==> src/rtl/alu_shift_register_if.sv <==
// Data and command bundle for the ALU shift register.
// The master drives the load data and commands; the slave (the register) returns its contents and carry.
interface alu_shift_register_if #(
    parameter int WIDTH = 4
);
    logic [WIDTH-1:0] IN;
    logic             LOAD_ENABLE;
    logic [1:0]       SHIFT_CTRL;
    logic [WIDTH-1:0] OUT;
    logic             FLAG;

    modport master (
        output IN,
        output LOAD_ENABLE,
        output SHIFT_CTRL,
        input  OUT,
        input  FLAG
    );

    modport slave (
        input  IN,
        input  LOAD_ENABLE,
        input  SHIFT_CTRL,
        output OUT,
        output FLAG
    );
endinterface

==> src/rtl/alu_shift_register.sv <==
// Parallel-load logical shift register for the ALU datapath.
// The bit shifted out on each shift is kept in a registered carry flag.
module alu_shift_register #(
    parameter int WIDTH = 4
) (
    input  logic                 CLK,
    input  logic                 RESET,
    alu_shift_register_if.slave  bus
);
    localparam logic [1:0] SHIFT_LEFT  = 2'b10;
    localparam logic [1:0] SHIFT_RIGHT = 2'b01;

    logic [WIDTH-1:0] data_reg;
    logic             flag_reg;
    logic [WIDTH-1:0] shl_next;
    logic [WIDTH-1:0] shr_next;

    // Zero-filled shifted copies of the register, one bit at a time.
    for (genvar gi = 0; gi < WIDTH; gi++) begin : g_shift
        if (gi == 0) begin : g_lsb
            assign shl_next[gi] = 1'b0;
        end else begin : g_upper
            assign shl_next[gi] = data_reg[gi-1];
        end
        if (gi == WIDTH - 1) begin : g_msb
            assign shr_next[gi] = 1'b0;
        end else begin : g_lower
            assign shr_next[gi] = data_reg[gi+1];
        end
    end

    // Reset beats load, load beats shift; both-or-neither shift bits hold.
    always_ff @(posedge CLK) begin
        if (RESET) begin
            data_reg <= '0;
            flag_reg <= 1'b0;
        end else if (bus.LOAD_ENABLE) begin
            data_reg <= bus.IN;
            flag_reg <= 1'b0;
        end else begin
            case (bus.SHIFT_CTRL)
                SHIFT_LEFT: begin
                    data_reg <= shl_next;
                    flag_reg <= data_reg[WIDTH-1];
                end
                SHIFT_RIGHT: begin
                    data_reg <= shr_next;
                    flag_reg <= data_reg[0];
                end
                default: begin
                    data_reg <= data_reg;
                    flag_reg <= flag_reg;
                end
            endcase
        end
    end

    assign bus.OUT  = data_reg;
    assign bus.FLAG = flag_reg;
endmodule

==> src/flat_wrapper.sv <==
// flat-port wrapper written by rule: the top's interface ports become plain ports
module alu_shift_register_flat 
#(
    parameter int WIDTH = 4
)
  (CLK, RESET, bus_IN, bus_LOAD_ENABLE, bus_SHIFT_CTRL, bus_OUT, bus_FLAG);
  alu_shift_register_if #(.WIDTH(WIDTH)) bus_i ();
  input  logic CLK;
  input  logic RESET;
  input wire logic [$bits(bus_i.IN)-1:0] bus_IN;
  input wire logic [$bits(bus_i.LOAD_ENABLE)-1:0] bus_LOAD_ENABLE;
  input wire logic [$bits(bus_i.SHIFT_CTRL)-1:0] bus_SHIFT_CTRL;
  output wire logic [$bits(bus_i.OUT)-1:0] bus_OUT;
  output wire logic [$bits(bus_i.FLAG)-1:0] bus_FLAG;
  assign bus_i.IN = bus_IN;
  assign bus_i.LOAD_ENABLE = bus_LOAD_ENABLE;
  assign bus_i.SHIFT_CTRL = bus_SHIFT_CTRL;
  assign bus_OUT = bus_i.OUT;
  assign bus_FLAG = bus_i.FLAG;
  alu_shift_register #(.WIDTH(WIDTH)) u_core (.CLK(CLK), .RESET(RESET), .bus(bus_i));
endmodule
==> config.mk <==
export PLATFORM = asap7
export DESIGN_NAME = alu_shift_register_flat
export DESIGN_NICKNAME = d
export VERILOG_FILES = /design/src/rtl/alu_shift_register_if.sv /design/src/rtl/alu_shift_register.sv /design/src/flat_wrapper.sv
export SDC_FILE = /design/constraint.sdc
export NUM_CORES = 1
export LEC_CHECK = 0
export BUFFER_PORTS_ARGS = -buffer_cell BUFx2_ASAP7_75t_R
export CAP_MARGIN = 20
export CORE_AREA = 2 2 6.1 6.3
export CORNER = BC
export DETAILED_ROUTE_END_ITERATION = 7
export DIE_AREA = 0 0 8.1 8.3
export SYNTH_ARGS = -nofsm -noshare
export SYNTH_HDL_FRONTEND = slang
export SYNTH_SLANG_ARGS = --single-unit
==> constraint.sdc <==
# times in ps, capacitances in fF
create_clock -name CLK -period 140 [get_ports CLK]
set_input_delay 0 -clock CLK [delete_from_list [all_inputs] [get_ports CLK]]
set_output_delay 0 -clock CLK [all_outputs]
set_load 5 [all_outputs]
==> results of run 1 <==
-- worst max-delay path: stages (launching register included) --
cell and delay, ps:
DFFHQNx1 41, INVx2 11, OA31x2 22, AND4x2 25
-- cell usage after synthesis --
library cell / instances
OR3x1: 1
OA31x2: 4
OR4x2: 2
DFFHQNx1: 5
OR3x2: 1
BUFx3: 1
OR4x1: 2
OR2x2: 5
XOR2x1: 1
AND4x2: 2
INVx1: 9
AND5x2: 1
INVx2: 2
AOI221x1: 2
-- per-layer routing --
metal  vias up  GRT usage [%]
M7           -              0
M6           0              0
M5           0          1.680
M4           9          1.140
M3          19          3.435
M2         200          4.461
M1         176              -
-- layout make-up --
type                    instances  area, um^2  share of cell area [%]
clock buffers                   4      0.2916                   3.817
inverters                      11      0.5103                   6.679
multi-input cells              21       3.047                   39.89
flip-flops and latches          5       1.458                   19.08
well taps                      30      0.8748                   11.45
repair buffers                 20       1.458                   19.08
-- sequential cells by signal (all words and copies together) (netlist names) --
signal           flops
u_core.bus.FLAG      1
u_core.bus.OUT       4
-- cells by family (layout without fill, tap and decap cells) --
group / count (synthesis) / after routing
and+or+nand+nor: 14 / 14
xor gates and xnor gates: 1 / 1
DFF: 5 / 5
AOI/OAI and AO/OA: 6 / 6
buffers and inverters: 12 / 35
-- layout by cell type, fill, tap and decap left out --
master	instances
OR3x2	1
DFFHQNx1	5
OR2x2	5
AND4x2	2
XOR2x1	1
OR4x2	2
AOI221x1	2
OR4x1	2
OA31x2	4
INVx1	9
INVx2	2
OR3x1	1
AND5x2	1
BUFx2	24
-- metrics by stage --
step	hold slack (ps)	total power [uW]	area [um^2]
after floorplan	-3.318	99.01	5.103
after global placement	11.80	113.1	6.838
after detailed placement	11.60	112.8	6.838
after CTS	2.198	177.7	7.640
after global routing	3.628	181.8	7.640
final	2.902	176.1	7.640
-- power by group through the flow --
| stage | Sequential [uW] | Clock, uW | Combinational [uW] |
|---|---|---|---|
| after floorplan | 62.9 | 0 | 36.1 |
| after global placement | 63.1 | 0 | 50.0 |
| after detailed placement | 63.2 | 0 | 49.6 |
| after CTS | 62.0 | 61.4 | 54.3 |
| after global routing | 62.1 | 63.5 | 56.2 |
| final | 61.9 | 60.3 | 53.9 |
-- what timing repair did --
item | in CTS | in global routing
endpoints found under the hold margin | 4 | 0
gates resized for setup | 0 | 0
hold buffers | 7 | 0
-- worst max-delay path by stage --
stage          slack [ps]                end               from  cells after the start
6_report               33  u_core.bus.OUT[1]  u_core.bus.OUT[1]                      3
5_1_grt                30  u_core.bus.OUT[1]  u_core.bus.OUT[1]                      3
4_1_cts                33  u_core.bus.OUT[2]  u_core.bus.OUT[2]                      3
3_5_place_dp           28  u_core.bus.OUT[2]  u_core.bus.OUT[2]                      3
3_3_place_gp           28  u_core.bus.OUT[1]  u_core.bus.OUT[1]                      3
2_1_floorplan          20  u_core.bus.OUT[2]  u_core.bus.OUT[2]                      3
==> impl.org, run 1 <==
** Outcome
- The run finished with clean final reports.

** Critical path
- CP Data Required Time :: ~160 ps
- Startpoint type of the worst setup path :: register
- Start-to-end type of the worst setup path :: register to register
- Reg-to-Reg Start :: u_core.bus.OUT[1]
- Setup slack of the most critical reg-to-reg path :: roughly 33 ps
- For the worst setup path, the data arrival time is roughly 130 ps.
- The number of cells on the worst reg-to-reg path is 3.
- Maximum net fanout on the critical path :: 3
- End of the worst register-to-register path :: u_core.bus.OUT[1]
- Crit. End Element :: register

** Power
- Cell Pwr Density :: between 20,000 and 25,000 mW/mm^2
- The analysis attributes to cell leakage a power of 0.004031 uW.
- Sequential cell fraction of total power :: between 30% and 40%
- Internal :: about 120 uW
- Per report_power, the clock group accounts for about a third of the total.
- Net Sw Power :: 53.20 uW
- Net switching is a little under a third of the power.
- IR analysis of the VDD net gives a maximum drop of ~6.1 mV.
- Part of the total power dissipated in combinational logic :: approximately 31%

** Synthesis
- The largest total area in the synthesized netlist belongs to DFFHQNx1.
- XOR/XNOR share of the synthesized area :: under 10%
- Ranking of synthesized cells by area :: DFFHQNx1, OA31x2, OR2x2, AOI221x1, INVx1
- Cell area after synthesis :: 5.103 um^2
- Post-synth net total :: 47
- Fraction of synthesized cell area taken by the top area cell type :: 28.57%
- For this run, the number of Yosys warnings is 1.
- Of the total synthesized cell area, the portion taken by AND, OR, NAND and NOR gates is between 30% and 40%.
- Post-synth cell types :: 14
- Post-synthesis register bit count :: 5
- Average instance area after synthesis :: about 0.13 um^2
- Synthesis handed over a netlist of 38 instances.
- Sequential elements use between 20% and 30% of the synthesized area.
- After Yosys synthesis, full adders, half adders and majority gates account for 0% of the synthesized area.
- Post-synthesis compound-gate area fraction :: 25.14%
- After synthesis, the largest family of logic cells by area is simple AND/OR/NAND/NOR gates.

** Hold path
- Endpoint, Worst Hold :: u_core.bus.OUT[3]
- Along the worst hold path, the cell count comes to 4.
- Worst min-delay path category :: input pin to register
- Startpoint of the most critical hold path :: bus_IN[3]

** Detailed routing
- Routed length per instance :: about 1.2 um
- The highest layer touched by signal routing is M5.
- Vias after detailed routing :: around 400
- M4 routed WL :: 11 um
- Routed wire length :: roughly 110 um
- Initial drt markers :: 13
- Antenna violation net count after detailed routing :: 0
- Detailed routing placed a total of about 40 um of wire on M3.
- In the routed design, unresolved DRC markers number 0.
- After detailed routing, the number of vias per cell comes to about 4.4.
- M2 wire length :: approximately 44 um
- Number of detailed-route iterations in the first pass :: 2

** Floorplan
- Die Outline Area :: between 60 and 70 um^2
- Pin placement for this block handled 14 I/O pins.
- Once the floorplan was initialized, standard cells occupied between 30% and 40% of the core.
- Die W :: roughly 8 um
- The region available for standard cell placement spans approximately 16 um^2.
- The die is 8.300 um tall.
- The initialized floorplan defines 15 standard-cell rows.

** Clocking
- CTS Buffer Depth :: 2
- The number of clock buffers added by TritonCTS is 3.
- Buffer cell driving the clock tree root :: BUFx2
- Once the clock tree was built, the setup fixing pass inserted 0 buffers.
- H-Tree Depth :: 1
- Clock tree synthesis found a total of 5 sinks.
- TritonCTS built the clock tree.
- After clock tree synthesis, the clock-pin slew on the worst setup and hold paths is between 9 and 10 ps.
- The clock reaches the later pin of the worst-skew pair after between 20 and 30 ps.

** Placed design
- Prior to clock tree synthesis, the placed netlist has a worst setup slack of about 28 ps.
- Final RePlAce weighted congestion :: around 0.5
- DP Wirelength :: 92.50 um
- After detailed placement, the design holds a cell count of 80.
- Count of buffers from port buffering :: 13

** Timing
- Maximum clock frequency :: 9.323 GHz
- Fin Clk Skew :: 1.019 ps
- For the pin with the worst max-slew slack, the measured transition is about 34 ps.
- The final number of max-transition violations was 0.
- The worst pin sits at a relative slew slack of approximately nine tenths.
- Setup violations remaining at the end of the flow were counted as 0.
- The number of failing hold endpoints at the final stage came to 0.
- Period minus WS final :: ~110 ps
- Setup repair after global routing left no endpoint under its margin.
- The worst path uses about three quarters of the clock period.
- Once routing completed, OpenROAD measured the worst setup slack at about 33 ps.
- Summed over all failing endpoints, the final setup total negative slack is 0 ps.

** Global routing
- Remaining global-route overflow :: 0
- The first global-routing pass estimated 181 um of wire.
- Global routing used 2.151% of the available tracks across all layers.
- Entering global routing, the biggest net connects 10 pins.
- Via count of the first global-routing pass :: 413

** Cells and area
- Excluding fillers, the count of instances in the completed layout stands at just over 90.
- Cells fill a little under half of the core in the end.
- In the final layout, the share of cells above drive strength 1 is just under 70%.
- Antenna Cells :: 0
- The area growth from synthesis to layout is 49.71%.
- Fill cells in the final layout number 83.
- Number of nets in the layout :: 71

** Run
- Across the run, the number of max-cap violations was 0.
(Power assumes the default switching activity.)
==> run 2, diff against run 1 <==
Settings changed: ABC_AREA set to 1.
Clock period 140 ps to 100 ps, I/O delays scaled along.
==> run 2 against run 1 <==
  * The run now ends with negative setup slack unresolved
  * Setup slack lost 38 ps
  * Critical path depth unchanged
  * Synthesized cell count up 32%
  * Sequential share of layout area fell by 5.1 points
  * Via count up 26%
  * Die area is the same
==> impl.org, run 2 <==
** Outcome
- The run finished, with violations left.
- The final reports fail on negative setup slack.

** Cells and area
- The register with the most flip-flops in the layout has 4 of them.
- In the final layout, the share of cells above drive strength 1 is a little over half.
- The finished cells cover roughly 10 um^2.
- Summing all flip-flop and latch instances after layout gives 1.458 um^2.
- In the final layout, the multi-input gates occupy between 4 and 5 um^2.
- Number of nets in the layout :: 93
- Filler Cell Count :: 97
- The library cell used most frequently in the layout, excluding fill and tap cells, is BUFx2.
- Top library cells by usage in the layout, fill and taps aside :: BUFx2, BUFx6f, BUFx3
- Area added between synthesis and finish :: 65.43%
- The number of antenna diodes in the final layout is 0.

** Synthesis
- By area the synthesized netlist is led by DFFHQNx1, OAI21x1, NAND3x1, AOI21x1, NOR2x1.
- The top cell type by area accounts for roughly 23% of the synthesized area.
- Top cell types by occurrence after synthesis :: INVx1, NOR2x1, OAI21x1
- Synthesized netlist cell count :: 50
- Counting every net in the synthesized netlist gives 59.
- After synthesis the cells add up to between 6 and 7 um^2.
- Post-synth cell types :: 15
- A synthesized cell averages ~0.13 um^2.
- Sequential area share after synthesis :: between 20% and 30%
- Counting flops and latches in the post-synthesis netlist gives 5.
- Async S/R FF share, synth :: 0%
- For this run, the number of Yosys warnings is 1.
- Of all cell types, the one taking the most synthesized area is DFFHQNx1.
- Dominant synthesized flop cell :: DFFHQNx1

** Timing
- Setup slack on the critical path of the routed design comes to -5.286 ps.
- For this run, the top clock speed supported by timing is roughly 9.5 GHz.
- Fin Clk Skew :: 1.111 ps
- Portion of the clock cycle consumed by the worst path in the final layout :: 105.3%
- At the pin with the least slew margin, the transition time is just under 50 ps.
- Slew Viols, Final :: 0
- Relative slew slack :: between 80% and 90%
- Counting I/O delays and the setup requirement, the final critical path takes around 110 ps.
- Setup violations remaining at the end of the flow were counted as 7.
- Smallest hold slack :: 0.9566 ps
- Number of failing hold endpoints at the final stage :: 0
- Setup Total Neg Slack :: -17.81 ps
- Setup repair after global routing could not meet its margin everywhere.

** Floorplan
- The region available for standard cell placement spans around 16 um^2.
- In this run the vertical extent of the chip is between 8 and 9 um.
- Effective utilization at floorplan :: between 30% and 40%
- I/O pin total :: 14
- The die covers roughly 67 um^2.
- Row cnt :: 15
- Die W :: around 8.1 um

** Detailed routing
- Vias after detailed routing :: a little over 500
- Routed wire length :: 134 um
- Via density per instance :: about 4.5
- After detailed routing, the number of remaining DRC violations is 0.
- The detail route stage leaves a number of antenna-violating nets equal to 0.
- Initial drt markers :: 4
- The first detailed-routing pass ran for 2 iterations.
- After detailed routing, the average wire length per cell comes to between 1 and 1.5 um.

** Placed design
- Count of buffers from port buffering :: 13
- DP Wirelength :: around 120 um
- Routability-driven placement finished with a final weighted congestion of 0.4954.
- DP Area :: roughly 8.7 um^2
- Prior to clock tree synthesis, the placed netlist has a worst setup slack of -3.334 ps.

** Hold path
- The worst hold path begins at bus_IN[3].
- The path with the worst hold slack has its endpoint at u_core.bus.OUT[3].
- Cell depth of the worst min-delay path :: 4
- The path class of the tightest hold or removal check is input pin to register.

** Critical path
- CP Data Required Time :: 100 ps
- Worst r2r path cells :: 5
- CP arrival :: between 100 and 150 ps
- The endpoint identified for the worst register-to-register timing path is u_core.bus.OUT[2].
- Tracing the worst setup path back leads to its startpoint at u_core.bus.OUT[2].
- Crit. End Element :: primary output
- Maximum net fanout on the critical path :: 2
- In this run the register-to-register setup slack is -2 ps.
- The startpoint identified for the worst register-to-register timing path is u_core.bus.OUT[2].
- Startpoint type of the worst setup path :: register
- The critical path is of the register to primary output type.

** Global routing
- First-pass GRT wire length :: around 240 um
- Summed over all layers, the global routing overflow is 0.
- M4 track utilization from global routing :: under 10%
- Most Crowded Layer GR :: M3
- Via count of the first global-routing pass :: 567
- Global routing usage on M3 :: 5.432%
- Overall fraction of global-route tracks in use :: 2.767%
- M2 usage :: 4.767%
- Maximum number of pins on one net before global-route repair :: 8

** Clocking
- Count of clock tree sinks :: 5
- The longest clock path from root to sink contains 2 buffers.
- For the worst-skew pair, the clock arrives at the later sink with an insertion delay of 26 ps.
- H-Tree Depth :: 1
- Buffer cell driving the clock tree root :: BUFx2
- TritonCTS built the clock tree.
- Number of buffers created by CTS :: 3
- Clock-pin slew was measured on the worst setup and hold paths at ~9.6 ps.

** Power
- Leakage power of the design :: between 0.006 and 0.007 uW
- Cell Pwr Density :: between 20,000 and 30,000 mW/mm^2
- Across the VDD grid, the largest voltage drop is between 6 and 7 mV.

** Run
- Max-capacitance violation count :: 0
-- run 2: cell types whose count changed after synthesis, moves of 3 or more --
cell and delta:
AOI21x1 +5, AOI22x1 +3, INVx1 -3, NAND2x1 +4, NAND3x1 +4, NOR2x1 +6, OA31x2 -4, OAI21x1 +6
OR2x2 -5
-- run 2: timing repair --
| action | in CTS | in global routing |
|---|---|---|
| setup buffers | 3 | 0 |
| hold buffers | 5 | 0 |
| hold endpoints to repair | 2 | 0 |
| pin swaps | 2 | 5 |
| endpoints found under the setup margin | 4 | 9 |
| gates resized for setup | 16 | 1 |
-- run 2: metrics by stage --
stage	instances	total power, uW	utilization (%)
3_5_place_dp	101	187.5	53.78
6_report	113	296.2	64.23
5_1_grt	113	306.1	64.23
4_1_cts	113	296.4	63.42
2_1_floorplan	50	156.6	-
3_3_place_gp	101	187.1	53.78
-- run 2: per-layer routing --
metal  vias to the layer above  routed length [um]  share of wire, %
M7                           -                   0                 0
M6                           0                   0                 0
M5                           0                  10               7.5
M4                          10                  12               9.0
M3                          21                  62                46
M2                         258                  49                37
M1                         221                   -                 -
-- run 2: area by class of cell --
cell class	instances	share of cell area, %
sequential	5	14.03
multi-input combinational	33	39.83
tap	30	8.415
inverter	9	4.348
timing repair buffer	32	30.58
clock buffer	4	2.805
-- run 2: cells by family (layout without fill, tap and decap cells) --
kind of cell	Yosys count	after routing	synth area share, %
AND/OR/NAND/NOR	17	17	31.09
AO/OA/AOI/OAI	14	14	27.38
flip-flops	5	5	23.20
buffers and inverters	12	45	12.99
XOR/XNOR	2	2	5.336
-- run 2: worst max-delay path, cell delays in order (launching register included) --
cell and delay (ps):
DFFHQNx1 41, INVx2 10, BUFx6f 14, BUFx6f 13
-- run 2: how the worst max path moves through the flow --
stage	end	cells after the start	slack (ps)
floorplan	u_core.bus.OUT[2]	5	-14
global placement	u_core.bus.OUT[2]	5	-3
detailed placement	u_core.bus.OUT[2]	5	-3
CTS	bus_OUT[2]	3	-6
global route	bus_OUT[2]	3	-9
finish	bus_OUT[2]	3	-5
-- run 2: report_power, final --
| part | total (uW) | internal [uW] | switching (uW) |
|---|---|---|---|
| combinational | 126 | 61.4 | 64.4 |
| clock | 85.5 | 52.4 | 33.1 |
| sequential | 84.9 | 81.8 | 3.09 |
| total | 296 | 196 | 101 |
